--- config.mk ---
export PLATFORM = asap7
export DESIGN_NAME = btn_conditioner_flat
export DESIGN_NICKNAME = d
export VERILOG_FILES = /design/src/rtl/sk_pkg.sv /design/src/rtl/btn_conditioner_if.sv /design/src/rtl/btn_debounce.sv /design/src/rtl/btn_conditioner.sv /design/src/flat_wrapper.sv
export SDC_FILE = /design/constraint.sdc
export NUM_CORES = 1
export LEC_CHECK = 0
export ABC_AREA = 1
export BUFFER_PORTS_ARGS = -buffer_cell BUFx2_ASAP7_75t_R
export CORE_ASPECT_RATIO = 0.7
export CORE_UTILIZATION = 60
export CORNER = BC
export DETAILED_ROUTE_END_ITERATION = 6
export HOLD_SLACK_MARGIN = 12.0
export MAX_ROUTING_LAYER = M5
export PLACE_DENSITY = 0.82
export SYNTH_ARGS = -nofsm -noshare
export SYNTH_HDL_FRONTEND = slang
export SYNTH_SLANG_ARGS = --single-unit
--- constraint.sdc ---
# times in ps, capacitances in fF
create_clock -name clk -period 437 [get_ports clk]
set_clock_uncertainty 15 [all_clocks]
set_input_delay 131.1 -clock clk [delete_from_list [all_inputs] [get_ports clk]]
set_output_delay 131.1 -clock clk [all_outputs]
set_load 1 [all_outputs]
--- src/rtl/sk_pkg.sv ---
// Shared constants for the button front end: button indices, charge FSM
// encoding and the default debounce interval.
package sk_pkg;

  localparam int BTN_JUMP  = 0;
  localparam int BTN_SHOOT = 1;
  localparam int BTN_RST   = 2;

  localparam int DEBOUNCE_CYCLES_DEFAULT = 1000000;

  typedef logic [1:0] chg_state_t;

  localparam logic [1:0] ST_IDLE    = 2'd0;
  localparam logic [1:0] ST_CHARGE  = 2'd1;
  localparam logic [1:0] ST_RELEASE = 2'd2;

endpackage

--- src/rtl/btn_conditioner_if.sv ---
// Bundle of the tick input, raw buttons and all conditioned button outputs.
interface btn_conditioner_if #(
  parameter int N_BTN    = 3,
  parameter int CHARGE_W = 5
);
  logic                sim_clk;
  logic [N_BTN-1:0]    btn_raw;
  logic [N_BTN-1:0]    btn_level;
  logic [N_BTN-1:0]    btn_press;
  logic                jump_fire;
  logic [CHARGE_W-1:0] jump_charge;
  logic                charging;

  modport master (
    output sim_clk, btn_raw,
    input  btn_level, btn_press, jump_fire, jump_charge, charging
  );

  modport slave (
    input  sim_clk, btn_raw,
    output btn_level, btn_press, jump_fire, jump_charge, charging
  );
endinterface

--- src/rtl/btn_debounce.sv ---
// One button bit: two-flop synchroniser followed by a stability counter that
// only flips the accepted level after DEBOUNCE_CYCLES consecutive mismatches.
module btn_debounce #(
  parameter int DEBOUNCE_CYCLES = 1000000,
  parameter int CNT_W           = 20
) (
  input  logic clk,
  input  logic reset,
  input  logic raw,
  output logic level
);
  logic             meta_q, meta_d;
  logic             sync_q, sync_d;
  logic             level_q, level_d;
  logic [CNT_W-1:0] cnt_q, cnt_d;

  always_comb begin
    meta_d  = raw;
    sync_d  = meta_q;
    level_d = level_q;
    cnt_d   = '0;
    // Any cycle where sync agrees with the level restarts the count.
    if (sync_q != level_q) begin
      if (cnt_q == CNT_W'(DEBOUNCE_CYCLES - 1)) begin
        level_d = ~level_q;
      end else begin
        cnt_d = cnt_q + CNT_W'(1);
      end
    end
  end

  always_ff @(posedge clk or posedge reset) begin
    if (reset) begin
      meta_q  <= 1'b0;
      sync_q  <= 1'b0;
      level_q <= 1'b0;
      cnt_q   <= '0;
    end else begin
      meta_q  <= meta_d;
      sync_q  <= sync_d;
      level_q <= level_d;
      cnt_q   <= cnt_d;
    end
  end

  assign level = level_q;
endmodule

--- src/rtl/btn_conditioner.sv ---
// Debounces the buttons, re-times press events onto sim_clk ticks and measures
// the jump hold time in ticks for the charge jump.
module btn_conditioner
  import sk_pkg::*;
#(
  parameter int N_BTN           = 3,
  parameter int DEBOUNCE_CYCLES = DEBOUNCE_CYCLES_DEFAULT,
  parameter int CNT_W           = 20,
  parameter int CHARGE_W        = 5,
  parameter int CHARGE_MAX      = 31
) (
  input  logic               clk,
  input  logic               reset,
  btn_conditioner_if.slave   bus
);
  logic [N_BTN-1:0]    level;
  logic [N_BTN-1:0]    rise;
  logic                tick;
  logic                jump_fall;

  logic                sim_clk_q, sim_clk_d;
  logic [N_BTN-1:0]    level_prev_q, level_prev_d;
  logic [N_BTN-1:0]    pend_q, pend_d;
  logic [N_BTN-1:0]    press_q, press_d;
  chg_state_t          state_q, state_d;
  logic [CHARGE_W-1:0] chg_cnt_q, chg_cnt_d;
  logic [CHARGE_W-1:0] rel_val_q, rel_val_d;
  logic [CHARGE_W-1:0] charge_out_q, charge_out_d;
  logic                fire_q, fire_d;
  logic                rise_hold_q, rise_hold_d;

  for (genvar gi = 0; gi < N_BTN; gi++) begin : g_db
    btn_debounce #(
      .DEBOUNCE_CYCLES(DEBOUNCE_CYCLES),
      .CNT_W          (CNT_W)
    ) u_db (
      .clk  (clk),
      .reset(reset),
      .raw  (bus.btn_raw[gi]),
      .level(level[gi])
    );
  end

  always_comb begin
    tick         = bus.sim_clk & ~sim_clk_q;
    rise         = level & ~level_prev_q;
    jump_fall    = ~level[BTN_JUMP] & level_prev_q[BTN_JUMP];
    sim_clk_d    = bus.sim_clk;
    level_prev_d = level;

    // A rise in the tick cycle itself lands in pend for the following tick.
    press_d = press_q;
    pend_d  = pend_q | rise;
    if (tick) begin
      press_d = pend_q;
      pend_d  = rise;
    end

    state_d      = state_q;
    chg_cnt_d    = chg_cnt_q;
    rel_val_d    = rel_val_q;
    fire_d       = fire_q;
    charge_out_d = charge_out_q;
    rise_hold_d  = rise_hold_q;
    if (tick) begin
      fire_d       = 1'b0;
      charge_out_d = '0;
    end

    case (state_q)
      ST_IDLE: begin
        if (rise[BTN_JUMP]) begin
          state_d   = ST_CHARGE;
          chg_cnt_d = '0;
        end
      end
      ST_CHARGE: begin
        if (tick && chg_cnt_q != CHARGE_W'(CHARGE_MAX)) begin
          chg_cnt_d = chg_cnt_q + CHARGE_W'(1);
        end
        // Latch the post-increment value so a coincident tick is counted.
        if (jump_fall) begin
          rel_val_d = chg_cnt_d;
          state_d   = ST_RELEASE;
        end
      end
      ST_RELEASE: begin
        if (rise[BTN_JUMP]) begin
          rise_hold_d = 1'b1;
        end
        if (tick) begin
          fire_d       = 1'b1;
          charge_out_d = rel_val_q;
          rise_hold_d  = 1'b0;
          if (rise_hold_q || rise[BTN_JUMP]) begin
            state_d   = ST_CHARGE;
            chg_cnt_d = '0;
          end else begin
            state_d = ST_IDLE;
          end
        end
      end
      default: state_d = ST_IDLE;
    endcase
  end

  always_ff @(posedge clk or posedge reset) begin
    if (reset) begin
      sim_clk_q    <= 1'b0;
      level_prev_q <= '0;
      pend_q       <= '0;
      press_q      <= '0;
      state_q      <= ST_IDLE;
      chg_cnt_q    <= '0;
      rel_val_q    <= '0;
      charge_out_q <= '0;
      fire_q       <= 1'b0;
      rise_hold_q  <= 1'b0;
    end else begin
      sim_clk_q    <= sim_clk_d;
      level_prev_q <= level_prev_d;
      pend_q       <= pend_d;
      press_q      <= press_d;
      state_q      <= state_d;
      chg_cnt_q    <= chg_cnt_d;
      rel_val_q    <= rel_val_d;
      charge_out_q <= charge_out_d;
      fire_q       <= fire_d;
      rise_hold_q  <= rise_hold_d;
    end
  end

  assign bus.btn_level   = level;
  assign bus.btn_press   = press_q;
  assign bus.jump_fire   = fire_q;
  assign bus.jump_charge = charge_out_q;
  assign bus.charging    = (state_q == ST_CHARGE);
endmodule

--- src/flat_wrapper.sv ---
// flat-port wrapper written by rule: the top's interface ports become plain ports
module btn_conditioner_flat import sk_pkg::*;
#(
  parameter int N_BTN           = 3,
  parameter int DEBOUNCE_CYCLES = DEBOUNCE_CYCLES_DEFAULT,
  parameter int CNT_W           = 20,
  parameter int CHARGE_W        = 5,
  parameter int CHARGE_MAX      = 31
)
  (clk, reset, bus_sim_clk, bus_btn_raw, bus_btn_level, bus_btn_press, bus_jump_fire, bus_jump_charge, bus_charging);
  btn_conditioner_if #(.N_BTN(N_BTN), .CHARGE_W(CHARGE_W)) bus_i ();
  input  logic clk;
  input  logic reset;
  input wire logic [$bits(bus_i.sim_clk)-1:0] bus_sim_clk;
  input wire logic [$bits(bus_i.btn_raw)-1:0] bus_btn_raw;
  output wire logic [$bits(bus_i.btn_level)-1:0] bus_btn_level;
  output wire logic [$bits(bus_i.btn_press)-1:0] bus_btn_press;
  output wire logic [$bits(bus_i.jump_fire)-1:0] bus_jump_fire;
  output wire logic [$bits(bus_i.jump_charge)-1:0] bus_jump_charge;
  output wire logic [$bits(bus_i.charging)-1:0] bus_charging;
  assign bus_i.sim_clk = bus_sim_clk;
  assign bus_i.btn_raw = bus_btn_raw;
  assign bus_btn_level = bus_i.btn_level;
  assign bus_btn_press = bus_i.btn_press;
  assign bus_jump_fire = bus_i.jump_fire;
  assign bus_jump_charge = bus_i.jump_charge;
  assign bus_charging = bus_i.charging;
  btn_conditioner #(.N_BTN(N_BTN), .DEBOUNCE_CYCLES(DEBOUNCE_CYCLES), .CNT_W(CNT_W), .CHARGE_W(CHARGE_W), .CHARGE_MAX(CHARGE_MAX)) u_core (.clk(clk), .reset(reset), .bus(bus_i));
endmodule
--- asap7_excerpts/config.mk ---
# Excerpt of asap7/config.mk
# The design's config.mk overrides what is set with ?=.
export DONT_USE_CELLS          = *x1p*_ASAP7* *xp*_ASAP7*
export DONT_USE_CELLS          += SDF* ICG*
export IO_PLACER_H             ?= M4
export IO_PLACER_V             ?= M5
export PLACE_DENSITY ?= 0.60
export MIN_ROUTING_LAYER       ?= M2
export MIN_CLK_ROUTING_LAYER   ?= M4
export MAX_ROUTING_LAYER       ?= M7
--- asap7_excerpts/tech.lef ---
# Excerpt of asap7/lef/asap7_tech_1x_201209.lef
LAYER M2
  TYPE ROUTING ;
  DIRECTION HORIZONTAL ;
  WIDTH 0.018 ;
  PITCH 0.045 0.036 ;
END M2
LAYER M3
  TYPE ROUTING ;
  DIRECTION VERTICAL ;
  PITCH 0.036 ;
  WIDTH 0.018 ;
END M3
LAYER M4
  TYPE ROUTING ;
  DIRECTION HORIZONTAL ;
  PITCH 0.048 ;
  WIDTH 0.024 ;
END M4
LAYER M5
  TYPE ROUTING ;
  DIRECTION VERTICAL ;
  PITCH 0.048 ;
  WIDTH 0.024 ;
END M5
LAYER M6
  TYPE ROUTING ;
  DIRECTION HORIZONTAL ;
  PITCH 0.064 ;
  WIDTH 0.032 ;
END M6
LAYER M7
  TYPE ROUTING ;
  DIRECTION VERTICAL ;
  PITCH 0.064 ;
  WIDTH 0.032 ;
  TYPE ROUTING ;
  DIRECTION VERTICAL ;
END M7
# Excerpt of asap7/lef/asap7sc7p5t_28_R_1x_220121a.lef
SITE asap7sc7p5t
  CLASS CORE ;
  SIZE 0.054 BY 0.270 ;
END asap7sc7p5t
--- asap7_excerpts/setRC.tcl ---
# Excerpt of asap7/setRC.tcl
# Resistance in kohm and capacitance in fF, per um of wire. Final timing uses extracted values instead.
set_layer_rc -layer M2 -resistance 4.62311E-02 -capacitance 1.84542E-01
set_layer_rc -layer M3 -resistance 3.63251E-02 -capacitance 1.53955E-01
set_layer_rc -layer M4 -resistance 2.03083E-02 -capacitance 1.89434E-01
set_layer_rc -layer M5 -resistance 1.93005E-02 -capacitance 1.71593E-01
set_layer_rc -layer M6 -resistance 1.18619E-02 -capacitance 1.76146E-01
set_layer_rc -layer M7 -resistance 1.25311E-02 -capacitance 1.47030E-01
set_wire_rc -signal -resistance 3.23151E-02 -capacitance 1.73323E-01
set_wire_rc -clock -resistance 5.13971E-02 -capacitance 1.44549E-01
--- asap7_excerpts/cells.lib ---
/* An excerpt, not the whole library; the values are those that the flow read. It holds, for a
   selection of cell families, the type with the most instances after synthesis (run 1). It also
   covers part of the worst setup path after synthesis (run 1). Delay tables are given for some arcs
   of that path, cut to the rows and columns near its slews and loads. Units and nominal conditions,
   the same in each file, are given once. Other cells, attributes and tables are omitted. */
/* asap7/lib/NLDM/asap7sc7p5t_AO_RVT_FF_nldm_211120.lib.gz */
library (asap7sc7p5t_AO_RVT_FF_nldm_211120) {
  delay_model : table_lookup;
  capacitive_load_unit (1,ff);
  leakage_power_unit : "1pW";
  time_unit : "1ps";
  voltage_unit : "1V";
  input_threshold_pct_fall : 50;
  input_threshold_pct_rise : 50;
  nom_temperature : 0;
  nom_voltage : 0.77;
  output_threshold_pct_fall : 50;
  output_threshold_pct_rise : 50;
  slew_lower_threshold_pct_fall : 10;
  slew_lower_threshold_pct_rise : 10;
  slew_upper_threshold_pct_fall : 90;
  slew_upper_threshold_pct_rise : 90;
  operating_conditions (PVT_0P77V_0C) {
    process : 1;
    temperature : 0;
    voltage : 0.77;
  }
  lu_table_template (delay_template_7x7_x1) {
    variable_1 : input_net_transition;
    variable_2 : total_output_net_capacitance;
  }
  cell (AOI21x1_ASAP7_75t_R) {
    area : 0.11664;
    pin (Y) {
      direction : output;
      function : "(!A1 * !B) + (!A2 * !B)";
      max_capacitance : 23.04;
      timing () {
        related_pin : "A1";
        timing_sense : negative_unate;
        timing_type : combinational;
        cell_rise (delay_template_7x7_x1) {
          index_1 ("20, 40");
          index_2 ("2.88, 5.76, 11.52");
          values ( \
            "16.1288, 23.6446, 38.3999", \
            "19.5889, 28.0893, 42.9824" \
          );
        }
      }
    }
    pin (A1) {
      direction : input;
      capacitance : 1.23979;
      rise_capacitance : 1.22328;
      fall_capacitance : 1.23979;
    }
    pin (A2) {
      direction : input;
      capacitance : 1.08977;
      rise_capacitance : 1.08884;
      fall_capacitance : 1.08977;
    }
    pin (B) {
      direction : input;
      capacitance : 1.24162;
      rise_capacitance : 1.24162;
      fall_capacitance : 1.23913;
    }
  }
}
/* asap7/lib/NLDM/asap7sc7p5t_INVBUF_RVT_FF_nldm_220122.lib.gz */
library (asap7sc7p5t_INVBUF_RVT_FF_nldm_211120) {
  lu_table_template (delay_template_7x7_x1) {
    variable_1 : input_net_transition;
    variable_2 : total_output_net_capacitance;
  }
  cell (INVx1_ASAP7_75t_R) {
    area : 0.04374;
    leakage_power () {
      value : 32.6162;
    }
    pin (Y) {
      direction : output;
      function : "!A";
      max_capacitance : 46.08;
      timing () {
        related_pin : "A";
        timing_sense : negative_unate;
        timing_type : combinational;
        cell_fall (delay_template_7x7_x1) {
          index_1 ("40, 80");
          index_2 ("2.88, 5.76, 11.52");
          values ( \
            "18.6943, 27.2499, 40.9069", \
            "24.021, 35.6269, 53.035" \
          );
        }
      }
    }
    pin (A) {
      direction : input;
      capacitance : 0.683716;
      rise_capacitance : 0.683678;
      fall_capacitance : 0.683716;
    }
  }
}
/* asap7/lib/NLDM/asap7sc7p5t_OA_RVT_FF_nldm_211120.lib.gz */
library (asap7sc7p5t_OA_RVT_FF_nldm_211120) {
  lu_table_template (delay_template_7x7_x1) {
    variable_1 : input_net_transition;
    variable_2 : total_output_net_capacitance;
  }
  cell (OAI21x1_ASAP7_75t_R) {
    area : 0.11664;
    pin (Y) {
      direction : output;
      function : "(!A1 * !A2) + (!B)";
      max_capacitance : 46.08;
      timing () {
        related_pin : "A2";
        timing_sense : negative_unate;
        timing_type : combinational;
        cell_fall (delay_template_7x7_x1) {
          index_1 ("10, 20");
          index_2 ("0.72, 1.44");
          values ( \
            "7.03989, 8.62288", \
            "8.36556, 10.1542" \
          );
        }
      }
    }
    pin (A1) {
      direction : input;
      capacitance : 1.23921;
      rise_capacitance : 1.23921;
      fall_capacitance : 1.22492;
    }
    pin (A2) {
      direction : input;
      capacitance : 1.07892;
      rise_capacitance : 1.07761;
      fall_capacitance : 1.07892;
    }
    pin (B) {
      direction : input;
      capacitance : 1.37889;
      rise_capacitance : 1.37827;
      fall_capacitance : 1.37889;
    }
  }
}
/* asap7/lib/NLDM/asap7sc7p5t_SIMPLE_RVT_FF_nldm_211120.lib.gz */
library (asap7sc7p5t_SIMPLE_RVT_FF_nldm_250407) {
  lu_table_template (delay_template_7x7) {
    variable_1 : input_net_transition;
    variable_2 : total_output_net_capacitance;
  }
  cell (AND2x2_ASAP7_75t_R) {
    area : 0.08748;
    pin (Y) {
      direction : output;
      function : "(A * B)";
      max_capacitance : 92.16;
      timing () {
        related_pin : "A";
        timing_sense : positive_unate;
        timing_type : combinational;
        cell_rise (delay_template_7x7) {
          index_1 ("20, 40");
          index_2 ("1.44, 2.88");
          values ( \
            "17.3846, 19.9057", \
            "19.8962, 22.4671" \
          );
        }
      }
    }
    pin (A) {
      direction : input;
      capacitance : 0.565527;
      rise_capacitance : 0.565527;
      fall_capacitance : 0.554236;
    }
    pin (B) {
      direction : input;
      capacitance : 0.577011;
      rise_capacitance : 0.576139;
      fall_capacitance : 0.577011;
    }
  }
  cell (NAND2x1_ASAP7_75t_R) {
    area : 0.08748;
    cell_leakage_power : 73.0228;
    leakage_power () {
      value : 73.0228;
    }
    pin (Y) {
      direction : output;
      function : "(!A) + (!B)";
      max_capacitance : 46.08;
      timing () {
        related_pin : "B";
        timing_sense : negative_unate;
        timing_type : combinational;
        cell_rise (delay_template_7x7) {
          index_1 ("5, 10, 20");
          index_2 ("0.72, 1.44, 2.88, 5.76, 11.52");
          values ( \
            "6.22961, 8.31209, 12.2772, 19.9626, 35.14", \
            "7.80387, 9.91639, 13.8902, 21.6295, 36.8554", \
            "10.0462, 12.84, 17.2648, 25.0184, 40.2995" \
          );
        }
      }
    }
    pin (A) {
      direction : input;
      capacitance : 1.07898;
      rise_capacitance : 1.07898;
      fall_capacitance : 1.04531;
    }
    pin (B) {
      direction : input;
      capacitance : 1.08055;
      rise_capacitance : 1.07894;
      fall_capacitance : 1.08055;
    }
  }
  cell (NOR2x1_ASAP7_75t_R) {
    area : 0.08748;
    cell_leakage_power : 45.8729;
    leakage_power () {
      value : 45.8729;
    }
    pin (Y) {
      direction : output;
      function : "(!A * !B)";
      max_capacitance : 46.08;
    }
    pin (A) {
      direction : input;
      capacitance : 1.08944;
      rise_capacitance : 1.05275;
      fall_capacitance : 1.08944;
    }
    pin (B) {
      direction : input;
      capacitance : 1.10419;
      rise_capacitance : 1.10419;
      fall_capacitance : 1.10223;
    }
  }
}
/* asap7/lib/NLDM/asap7sc7p5t_SEQ_RVT_FF_nldm_220123.lib */
library (asap7sc7p5t_SEQ_RVT_FF_nldm_220123) {
  cell (DFFASRHQNx1_ASAP7_75t_R) {
    area : 0.37908;
    leakage_power () {
      value : 190.671;
    }
    pin (QN) {
      direction : output;
      function : "IQN";
      max_capacitance : 46.08;
    }
    pin (CLK) {
      direction : input;
      capacitance : 0.503152;
      rise_capacitance : 0.503152;
      fall_capacitance : 0.502958;
    }
    pin (D) {
      direction : input;
      capacitance : 0.623429;
      rise_capacitance : 0.623429;
      fall_capacitance : 0.620511;
    }
    pin (RESETN) {
      direction : input;
      capacitance : 0.802909;
      rise_capacitance : 0.802909;
      fall_capacitance : 0.800303;
    }
    pin (SETN) {
      direction : input;
      capacitance : 1.16446;
      rise_capacitance : 1.16211;
      fall_capacitance : 1.16446;
    }
    ff (IQN,IQNN) {
      clear : "!SETN";
      clocked_on : "CLK";
      next_state : "!D";
      preset : "!RESETN";
    }
  }
}
* Cells and area after synthesis (run 1), for the excerpt's cell types
** Instances and area
- DFFASRHQNx1 :: number 98, area 37.150 µm²
- INVx1 :: number 83, area 3.630 µm²
- NOR2x1 :: number 78, area 6.823 µm²
- NAND2x1 :: number 53, area 4.636 µm²
- AOI21x1 :: number 32, area 3.732 µm²
- OAI21x1 :: number 26, area 3.033 µm²
- AND2x2 :: number 19, area 1.662 µm²
- types not in the excerpt (24) :: number 161, area 19.071 µm²
- all cells :: number 550, area 79.738 µm²

* Cell delays on the worst setup path before layout (run 1)
No wires, ideal clock.
** Launch
- Path type :: input to register
- Arrival at the input port :: 131.1 ps
** Arcs
- NAND2x1 :: arc B->Y, edges fall->rise, slew at the input 0.0 ps, fanout 10, load 7.63 fF, arc delay 23.2 ps
- INVx1 :: arc A->Y, edges rise->fall, slew at the input 50.9 ps, fanout 4, load 3.51 fF, arc delay 22.2 ps
- AOI21x1 :: arc A1->Y, edges fall->rise, slew at the input 28.0 ps, fanout 5, load 4.26 fF, arc delay 21.3 ps
- AND2x2 :: arc A->Y, edges rise->rise, slew at the input 31.5 ps, fanout 2, load 2.16 fF, arc delay 20.1 ps
- OAI21x1 :: arc A2->Y, edges rise->fall, slew at the input 11.1 ps, fanout 1, load 1.08 fF, arc delay 8.0 ps
- NAND2x1 :: arc B->Y, edges fall->rise, slew at the input 16.1 ps, fanout 1, load 0.62 fF, arc delay 8.8 ps
** At the end point
- Data arrival time :: 234.7 ps
- Data required time :: 407.0 ps
- Setup slack :: 172.3 ps

==> results of run 1 <==
worst paths after layout:
| check | start | end | slack [ps] |
|---|---|---|---|
| max reg2reg | u_core.sim_clk_q | u_core.rel_val_q[1] | 217 |
| max | u_core.state_q[1] | bus_charging | 128 |
| min reg2reg | u_core.g_db[0].u_db.meta_q | u_core.g_db[0].u_db.sync_q | 14 |
| max in group asynchronous | reset | u_core.g_db[1].u_db.cnt_q[17] | 233 |
| min | u_core.g_db[0].u_db.meta_q | u_core.g_db[0].u_db.sync_q | 14 |
| min in group asynchronous | reset | u_core.g_db[0].u_db.cnt_q[13] | 98 |
cell usage in the layout (no fill, tap or decap), types with 2 or more instances in the layout:
cell type and instances:
DFFASRHQNx1 98, TIEHIx1 98, INVx1 82, NOR2x1 78, NAND2x1 53, AOI21x1 32, AO21x1 29, AND3x1 28
OAI21x1 26, NAND3x1 24, AND2x2 19, BUFx2 18, BUFx4 9, AO22x1 8, NOR2x2 8, NAND2x2 7
NOR3x1 7, OA21x2 6, XOR2x2 5, XNOR2x2 5, AND4x1 5, INVx5 4, OR2x2 4, OR4x1 4
INVx2 3, OR3x1 2, NAND3x2 2, INVx4 2
sequential cells by signal, indices dropped and copies added, names as in the netlist, 5 cells and up:
signal	flops
u_core.rel_val_q	5
u_core.g_db.u_db.cnt_q	60
u_core.bus.jump_charge	5
u_core.chg_cnt_q	5
metrics by stage:
step                      power (mW)  hold WS, ps  cell area, um2  setup slack, ps  std cells
after floorplan                0.325         15.8            84.0              111        647
after global placement         0.332         16.3            86.7              125        727
after detailed placement       0.334         16.4            86.7              121        727
after CTS                      0.524         15.0            88.8              127        743
after global routing           0.538         15.8            88.8              123        743
final                          0.522         14.2            88.8              128        743
cell families after synthesis:
logic type	Yosys count
compound gates	102
buf+inv	96
flops	98
other cells	1
simple gates	243
xor+xnor	10
per-layer routing:
metal / global-route usage [%] / up-vias
M7: - / -
M6: - / 0
M5: 1.29 / 0
M4: 1.90 / 18
M3: 16.7 / 191
M2: 20.7 / 2720
M1: - / 1885
cell type report:
| class | instances | area [um2] | share of cell area [%] |
|---|---|---|---|
| multi-input combinational | 355 | 37.8 | 42.6 |
| sequential | 98 | 37.1 | 41.8 |
| tie | 98 | 4.29 | 4.83 |
| inverter | 86 | 3.86 | 4.35 |
| tap | 70 | 2.04 | 2.30 |
| timing repair buffer | 20 | 1.55 | 1.74 |
| clock inverter | 7 | 1.15 | 1.30 |
| clock buffer | 9 | 0.919 | 1.03 |
power by group through the flow:
| stage | sequential (mW) | combinational (mW) | clock [mW] |
|---|---|---|---|
| floorplan | 0.238 | 0.0871 | 0 |
| CTS | 0.232 | 0.0954 | 0.196 |
| global route | 0.233 | 0.100 | 0.205 |
| global placement | 0.239 | 0.0935 | 0 |
| detailed placement | 0.239 | 0.0955 | 0 |
| finish | 0.232 | 0.0960 | 0.194 |
==> impl_metrics.tcl, run 1 <==
set metrics [dict create \
    area_growth_pct 11.4 \
    critPathCaptureType "primary output" \
    cts_tree "built" \
    grt_overflow 0 \
    synth_cell_types 31 \
    status "finished, final reports clean" \
    slew_headroom_pct 53.8 \
    swShare_pct 38.6 \
    seq_area_frac_synth_pct 46.6 \
    synth_comb_area_leader "simple AND/OR/NAND/NOR gates" \
    path_max_fanout 6 \
    min_period_ps 309 \
    synth.largest_area_cell "DFFASRHQNx1" \
    drtIter0Drc 108 \
    rsz0062_at_grt "false" \
    cts_hold_buffers 0 \
    dr_wl_m3_um 595 \
    drive_above_1_share_pct 14.7 \
    wl_m2_um 495 \
    postCtsSetupRepairBufs 0 \
    clkLatencyLatePin_ps 49 \
    grt_pass1_vias 4536 \
    synth-compound-area-share_pct 13.9 \
    die_area_um2 184 \
    clockBufferDepth 2 \
    min_path_type "reg -> reg" \
    cp.required_ps 291 \
    p_sw_mw 0.202 \
    finalHoldViolations 0 \
    rows 35 \
    wl_per_cell_um 1.60 \
    vias 4814 \
    finalSetupTns_ps 0 \
    synth-async-reset-ratio_pct 100 \
    worstPathArrival_ps 163 \
    synthAdderAreaFrac_pct 0 \
    crit_buf_inv 2 \
    dr.pass1.iters 3 \
    setup_viol 0 \
    power_frac_comb_pct 18.4 \
    pin_count 19 \
    synth_xor_area_share_pct 2.01 \
    synth_most_common_cell "DFFASRHQNx1" \
    cp.depth 3 \
    synth_area_leaders "DFFASRHQNx1 47%, NOR2x1 8.6%, NAND2x1 5.8%" \
    ff2ff_path_depth 6 \
    ys_seq_elements 98 \
    ir_worst_vdd_uv 2370 \
    clockRootBuffer "BUFx4" \
    wl_m4_um 84 \
    start_util_pct 61.5 \
    period_share_pct 70.7 \
    fmax_ghz 3.24 \
    crit_family "flip-flops" \
    startpoint_type "flop" \
    top_layer_used "M5" \
    cts.sinks 98 \
    yosysWarnings 1 \
    synth_top_cell_area_share_pct 46.6 \
    detail-route-antenna-nets 0 \
    netlist_instances 550 \
    hold_depth 1 \
    synthSimpleGateAreaFrac_pct 31.6 \
    final_nets 674 \
    pwr-share-seq_pct 44.4 \
    die_x_um 15.8 \
    crit_chain "INVx1 > NOR2x1 > BUFx2" \
    grtUsageTotal_pct 10.8 \
    grt_pass1_wl_um 2040 \
    pwr-share-clk_pct 37.2 \
    slowest_delay_ps 55 \
    power_density_nw_per_um2 5880 \
    cts_buffers 9 \
    critPathKind "reg -> out" \
    max_slew.worst_pin.slew_ps 148 \
    port_buffers 18 \
    cp_slowest_cell "DFFASRHQNx1" \
    wl_um 1190 \
    die_h_um 11.6 \
    h-tree-depth 3 \
    intPower_mw 0.321 \
    gp_congestion 0.609 \
    grt_max_degree 47 \
    fillers 681 \
    antennaDiodeCount 0 \
    hpwl_um 894 \
    synth_area_um2 79.7 \
    cap_violations 0 \
    clk_pin_slew_ps 24 \
    via_per_inst 6.48 \
    drc 0 \
    avgSynthCellArea_um2 0.145 \
    leakagePower_nw 38.5 \
    ys.flop_type "DFFASRHQNx1" \
    cts_resized 0 \
    synthTopCellsByCount "98 x DFFASRHQNx1, 83 x INVx1, 78 x NOR2x1" \
    postLayoutCoreUtil_pct 68.5 \
    coreArea_um2 130 \
    maxSlewViolCount 0 \
]
No activity file was read; power rests on OpenSTA's default activity.
==> inputs of run 2 (changes only) <==
==> constraint.sdc (replaced) <==
# times in ps, capacitances in fF
create_clock -name clk -period 323 [get_ports clk]
set_clock_uncertainty 15 [all_clocks]
set_input_delay 96.9 -clock clk [delete_from_list [all_inputs] [get_ports clk]]
set_output_delay 96.9 -clock clk [all_outputs]
set_load 1 [all_outputs]
==> run 2 against run 1 <==
Net effect: non-clock buffer count is 1 higher; register-to-register slack worse by 110 ps; clock-buffer cell count stayed put; worst hold slack better by 2.5 ps; die area stayed put; power is 35% higher; core utilization is 0.11 points higher; combinational power is 33% higher; via count hardly changed; routed wire length is 0.34% lower; critical endpoint unchanged.
==> impl_metrics.tcl, run 2 (synthesized netlist as in run 1, its figures left out) <==
set metrics [dict create \
    status "finished, final reports clean" \
    max_slew.worst_pin.slew_ps 131 \
    crit_chain "INVx1 > NOR2x1 > BUFx2" \
    cts_hold_buffers 0 \
    min_period_ps 277 \
    die_x_um 15.8 \
    drtIter0Drc 131 \
    port_buffers 18 \
    grt_pass1_wl_um 2060 \
    period_share_pct 85.9 \
    critPathKind "reg -> out" \
    coreArea_um2 130 \
    slew_headroom_pct 59.1 \
    drc 0 \
    gp_congestion 0.601 \
    dp.cells 728 \
    grt_overflow 0 \
    cp.required_ps 211 \
    leakagePower_nw 38.6 \
    final_nets 675 \
    clockBufferDepth 2 \
    path_max_fanout 6 \
    crit_buf_inv 2 \
    critPathCaptureType "primary output" \
    fillers 652 \
    cts.sinks 98 \
    die_h_um 11.6 \
    rsz0062_at_grt "false" \
    clk_pin_slew_ps 23 \
    setup_viol 0 \
    fmax_ghz 3.61 \
    wl_per_cell_um 1.59 \
    finalHoldViolations 0 \
    antennaDiodeCount 0 \
    finalSetupTns_ps 0 \
    cts_buffers 9 \
    stdcell_count 744 \
    cts_resized 0 \
    slowest_delay_ps 55 \
    clockRootBuffer "BUFx4" \
    rows 35 \
    cap_violations 0 \
    drive_above_1_share_pct 14.8 \
    start_util_pct 61.5 \
    clkLatencyLatePin_ps 50 \
    hpwl_um 909 \
    crit_family "flip-flops" \
    startpoint_type "flop" \
    grt_pass1_vias 4475 \
    total_power_mw 0.703 \
    regMostFlops "u_core.g_db.u_db.cnt_q" \
    holdWs_ps 16.7 \
    cp_slowest_cell "DFFASRHQNx1" \
    multi_input_area_um2 37.8 \
    grtUsageTotal_pct 11.0 \
    worstPathArrival_ps 165 \
    detail-route-antenna-nets 0 \
    wl_um 1190 \
    postCtsSetupRepairBufs 0 \
    largest_register_ffs 60 \
    h-tree-depth 3 \
    pin_count 19 \
    power_density_nw_per_um2 7900 \
    cts_tree "built" \
    vias 4812 \
    area_growth_pct 11.6 \
    dr.pass1.iters 3 \
    layout_common_cells "98 x DFFASRHQNx1, 98 x TIEHIx1, 82 x INVx1" \
    ir_worst_vdd_uv 2690 \
    regArea_um2 37.1 \
    via_per_inst 6.47 \
    die_area_um2 184 \
    maxSlewViolCount 0 \
    min_path_type "reg -> reg" \
    grt_max_degree 39 \
]
## run 2: cell count changes in the layout (fill, tap and decap cells not counted)
cell,before,now
BUFx6f,1,2
## run 2: cell type report
cell class,count,area share (%)
Tap cell,70,2.29
Multi-Input combinational cell,355,42.6
Clock buffer,9,1.03
Timing Repair Buffer,21,1.90
Sequential cell,98,41.8
Tie cell,98,4.82
Inverter,86,4.34
Clock inverter,7,1.29
## run 2: worst reg2reg max path: cells and delay by family, from the launching register on
kind                   cells  stage delay [ps]
XOR/XNOR                   1               34
flip-flops                 1               57
AO/OA/AOI/OAI              2               62
buffers and inverters      1               32
## run 2: path summary, 6_finish.rpt
check / from / to / slack, ps / cells after the start
setup / recovery: u_core.state_q[1] / bus_charging / 46 / 3
hold / removal: u_core.g_db[1].u_db.meta_q / u_core.g_db[1].u_db.sync_q / 17 / 1
setup reg to reg: u_core.g_db[0].u_db.level / u_core.g_db[0].u_db.cnt_q[18] / 110 / 4
hold reg to reg: u_core.g_db[1].u_db.meta_q / u_core.g_db[1].u_db.sync_q / 17 / 1
max in group asynchronous: reset / u_core.g_db[0].u_db.cnt_q[0] / 161 / 3
min in group asynchronous: reset / u_core.bus.btn_press[1] / 55 / 2
## run 2: stage by stage
stage          area [um2]  util, %  setup slack (ps)
2_1_floorplan        84.0        -              31.4
3_3_place_gp         86.9     67.0              62.1
3_5_place_dp         86.9     67.0              60.1
4_1_cts              89.0     68.6              44.5
5_1_grt              89.0     68.6              39.0
6_report             89.0     68.6              45.7
## run 2: per-layer routing
layer	wire length [um]	GRT usage (%)	share of wire [%]	up-vias
M1	-	-	-	1886
M2	480	21.1	40	2707
M3	593	16.5	50	202
M4	93	2.33	7.8	17
M5	17	1.65	1.4	0
M6	0	-	0	0
M7	0	-	0	-
## run 2: power breakdown
group	internal [mW]	switching [mW]	leakage, nW
Combinational	0.0488	0.0795	27.1
Sequential	0.299	0.0144	10.2
Clock	0.0861	0.175	1.27
Total	0.434	0.269	38.6
==> inputs of run 3 (changes only) <==
--- a/config.mk
+++ b/config.mk
@@ -8,12 +8,12 @@
 export ABC_AREA = 1
 export BUFFER_PORTS_ARGS = -buffer_cell BUFx2_ASAP7_75t_R
 export CORE_ASPECT_RATIO = 0.7
-export CORE_UTILIZATION = 60
+export CORE_UTILIZATION = 45
 export CORNER = BC
 export DETAILED_ROUTE_END_ITERATION = 6
 export HOLD_SLACK_MARGIN = 12.0
 export MAX_ROUTING_LAYER = M5
-export PLACE_DENSITY = 0.82
+export PLACE_DENSITY = 0.65
 export SYNTH_ARGS = -nofsm -noshare
 export SYNTH_HDL_FRONTEND = slang
 export SYNTH_SLANG_ARGS = --single-unit
==> run 3 against run 2 <==
Net effect: critical path depth unchanged; worst hold slack gained 0.14 ps; via count grew 2.4%; maximum frequency decreased by 0.96%; register-to-register slack worse by 2 ps; combinational power is essentially flat; core utilization shrank 16 points; flip-flop and latch count is the same; largest power group unchanged.
==> impl_metrics.tcl, run 3 (synthesized netlist as in run 1, its figures left out) <==
set metrics [dict create \
    regMostFlops "u_core.g_db.u_db.cnt_q" \
    cp_slowest_cell "DFFASRHQNx1" \
    cts.sinks 98 \
    intPower_mw 0.437 \
    finalHoldViolations 0 \
    wl_m2_um 554 \
    coreArea_um2 171 \
    clkLatencyLatePin_ps 52 \
    clockRootBuffer "BUFx4" \
    cp.required_ps 211 \
    pwr-share-clk_pct 38.0 \
    setup_viol 0 \
    wl_per_cell_um 1.67 \
    min_period_ps 280 \
    clk_pin_slew_ps 25 \
    slew_headroom_pct 64.6 \
    power_density_nw_per_um2 8010 \
    status "finished, final reports clean" \
    worstPathArrival_ps 168 \
    cts_resized 0 \
    postLayoutCoreUtil_pct 52.2 \
    critPathKind "reg -> out" \
    swShare_pct 39.1 \
    critPathCaptureType "primary output" \
    clockBufferDepth 2 \
    pwr-share-seq_pct 43.7 \
    die_h_um 13.1 \
    hpwl_um 932 \
    setup_slack_ps 43.0 \
    grt_pass1_wl_um 2180 \
    wl_m4_um 92 \
    period_share_pct 86.7 \
    dr.pass1.iters 3 \
    power_frac_comb_pct 18.3 \
    die_x_um 17.9 \
    dr_wl_m3_um 594 \
    maxSlewViolCount 0 \
    rows 40 \
    ff2ff_path_depth 6 \
    drive_above_1_share_pct 15.0 \
    slowest_delay_ps 55 \
    area_growth_pct 12.3 \
    startpoint_type "flop" \
    final_nets 676 \
    cts_tree "built" \
    cts_hold_buffers 0 \
    rsz0062_at_grt "false" \
    grt_overflow 0 \
    grt_max_degree 35 \
    pre_cts_slack_ps 79.1 \
    vias 4928 \
    min_path_type "reg -> reg" \
    port_buffers 18 \
    postCtsSetupRepairBufs 0 \
    layout_common_cells "98 x DFFASRHQNx1, 98 x TIEHIx1, 82 x INVx1" \
    ir_worst_vdd_uv 3170 \
    leakagePower_nw 38.7 \
    path_max_fanout 6 \
    antennaDiodeCount 0 \
    drtIter0Drc 83 \
    h-tree-depth 3 \
    cts_buffers 9 \
    hold_depth 1 \
    detail-route-antenna-nets 0 \
    gp_congestion 0.610 \
    cap_violations 0 \
    finalSetupTns_ps 0 \
    start_util_pct 46.5 \
    crit_chain "INVx1 > NOR2x1 > BUFx2" \
    grt_pass1_vias 4582 \
    fmax_ghz 3.57 \
    pin_count 19 \
    grtUsageTotal_pct 9.03 \
    via_per_inst 6.53 \
    max_slew.worst_pin.slew_ps 113 \
    die_area_um2 235 \
    drc 0 \
    p_sw_mw 0.280 \
    wl_um 1260 \
    largest_register_ffs 60 \
]
## run 3: changes by cell type in the layout (fill, tap and decap cells not counted)
cell	change
BUFx6f	-1
INVx4	-1
CKINVDCx8	+1
BUFx3	+2
## run 3: layout make-up
type                            instances  area (um2)
Tap cell                               80        2.33
Timing Repair Buffer                   22        1.72
Clock inverter                          7        1.39
Tie cell                               98        4.29
Sequential cell                        98        37.1
Inverter                               86        3.86
Multi-Input combinational cell        355        37.8
Clock buffer                            9       0.919
Fill cell                             870        82.0
## run 3: worst paths after layout
kind	slack [ps]	from	to
max in group asynchronous	172	reset	u_core.g_db[2].u_db.cnt_q[19]
min in group asynchronous	51	reset	u_core.g_db[0].u_db.level
worst min register to register	17	u_core.g_db[1].u_db.meta_q	u_core.g_db[1].u_db.sync_q
worst min-delay path	17	u_core.g_db[1].u_db.meta_q	u_core.g_db[1].u_db.sync_q
worst max register to register	109	u_core.state_q[1]	u_core.rel_val_q[1]
worst max-delay path	43	u_core.state_q[1]	bus_charging
## run 3: critical path: cells and delay by family (launching register included)
kind | cells | cell delay (ps)
simple gates | 1 | 24
buf+inv | 2 | 36
flops | 1 | 55
## run 3: layer usage
metal	GRT usage, %	up-vias	share of wire, %
M7	-	-	0
M6	-	0	0
M5	1.18	0	1.4
M4	2.62	26	7.3
M3	12.6	210	47
M2	17.8	2803	44
M1	-	1889	-
## run 3: metrics by stage
step           instance area (um2)  power, mW  hold slack, ps  std cells
2_1_floorplan                 84.0      0.440            15.8        647
3_3_place_gp                  87.2      0.451            16.1        739
3_5_place_dp                  87.2      0.454            16.5        739
4_1_cts                       89.5      0.723            16.9        755
5_1_grt                       89.5      0.745            17.6        755
6_report                      89.5      0.717            16.9        755
## run 3: power by group through the flow
stage,logic (mW),registers (mW),clock network (mW)
floorplan,0.118,0.322,0
global placement,0.129,0.323,0
detailed placement,0.131,0.323,0
CTS,0.131,0.314,0.278
global route,0.139,0.315,0.292
finish,0.131,0.314,0.272
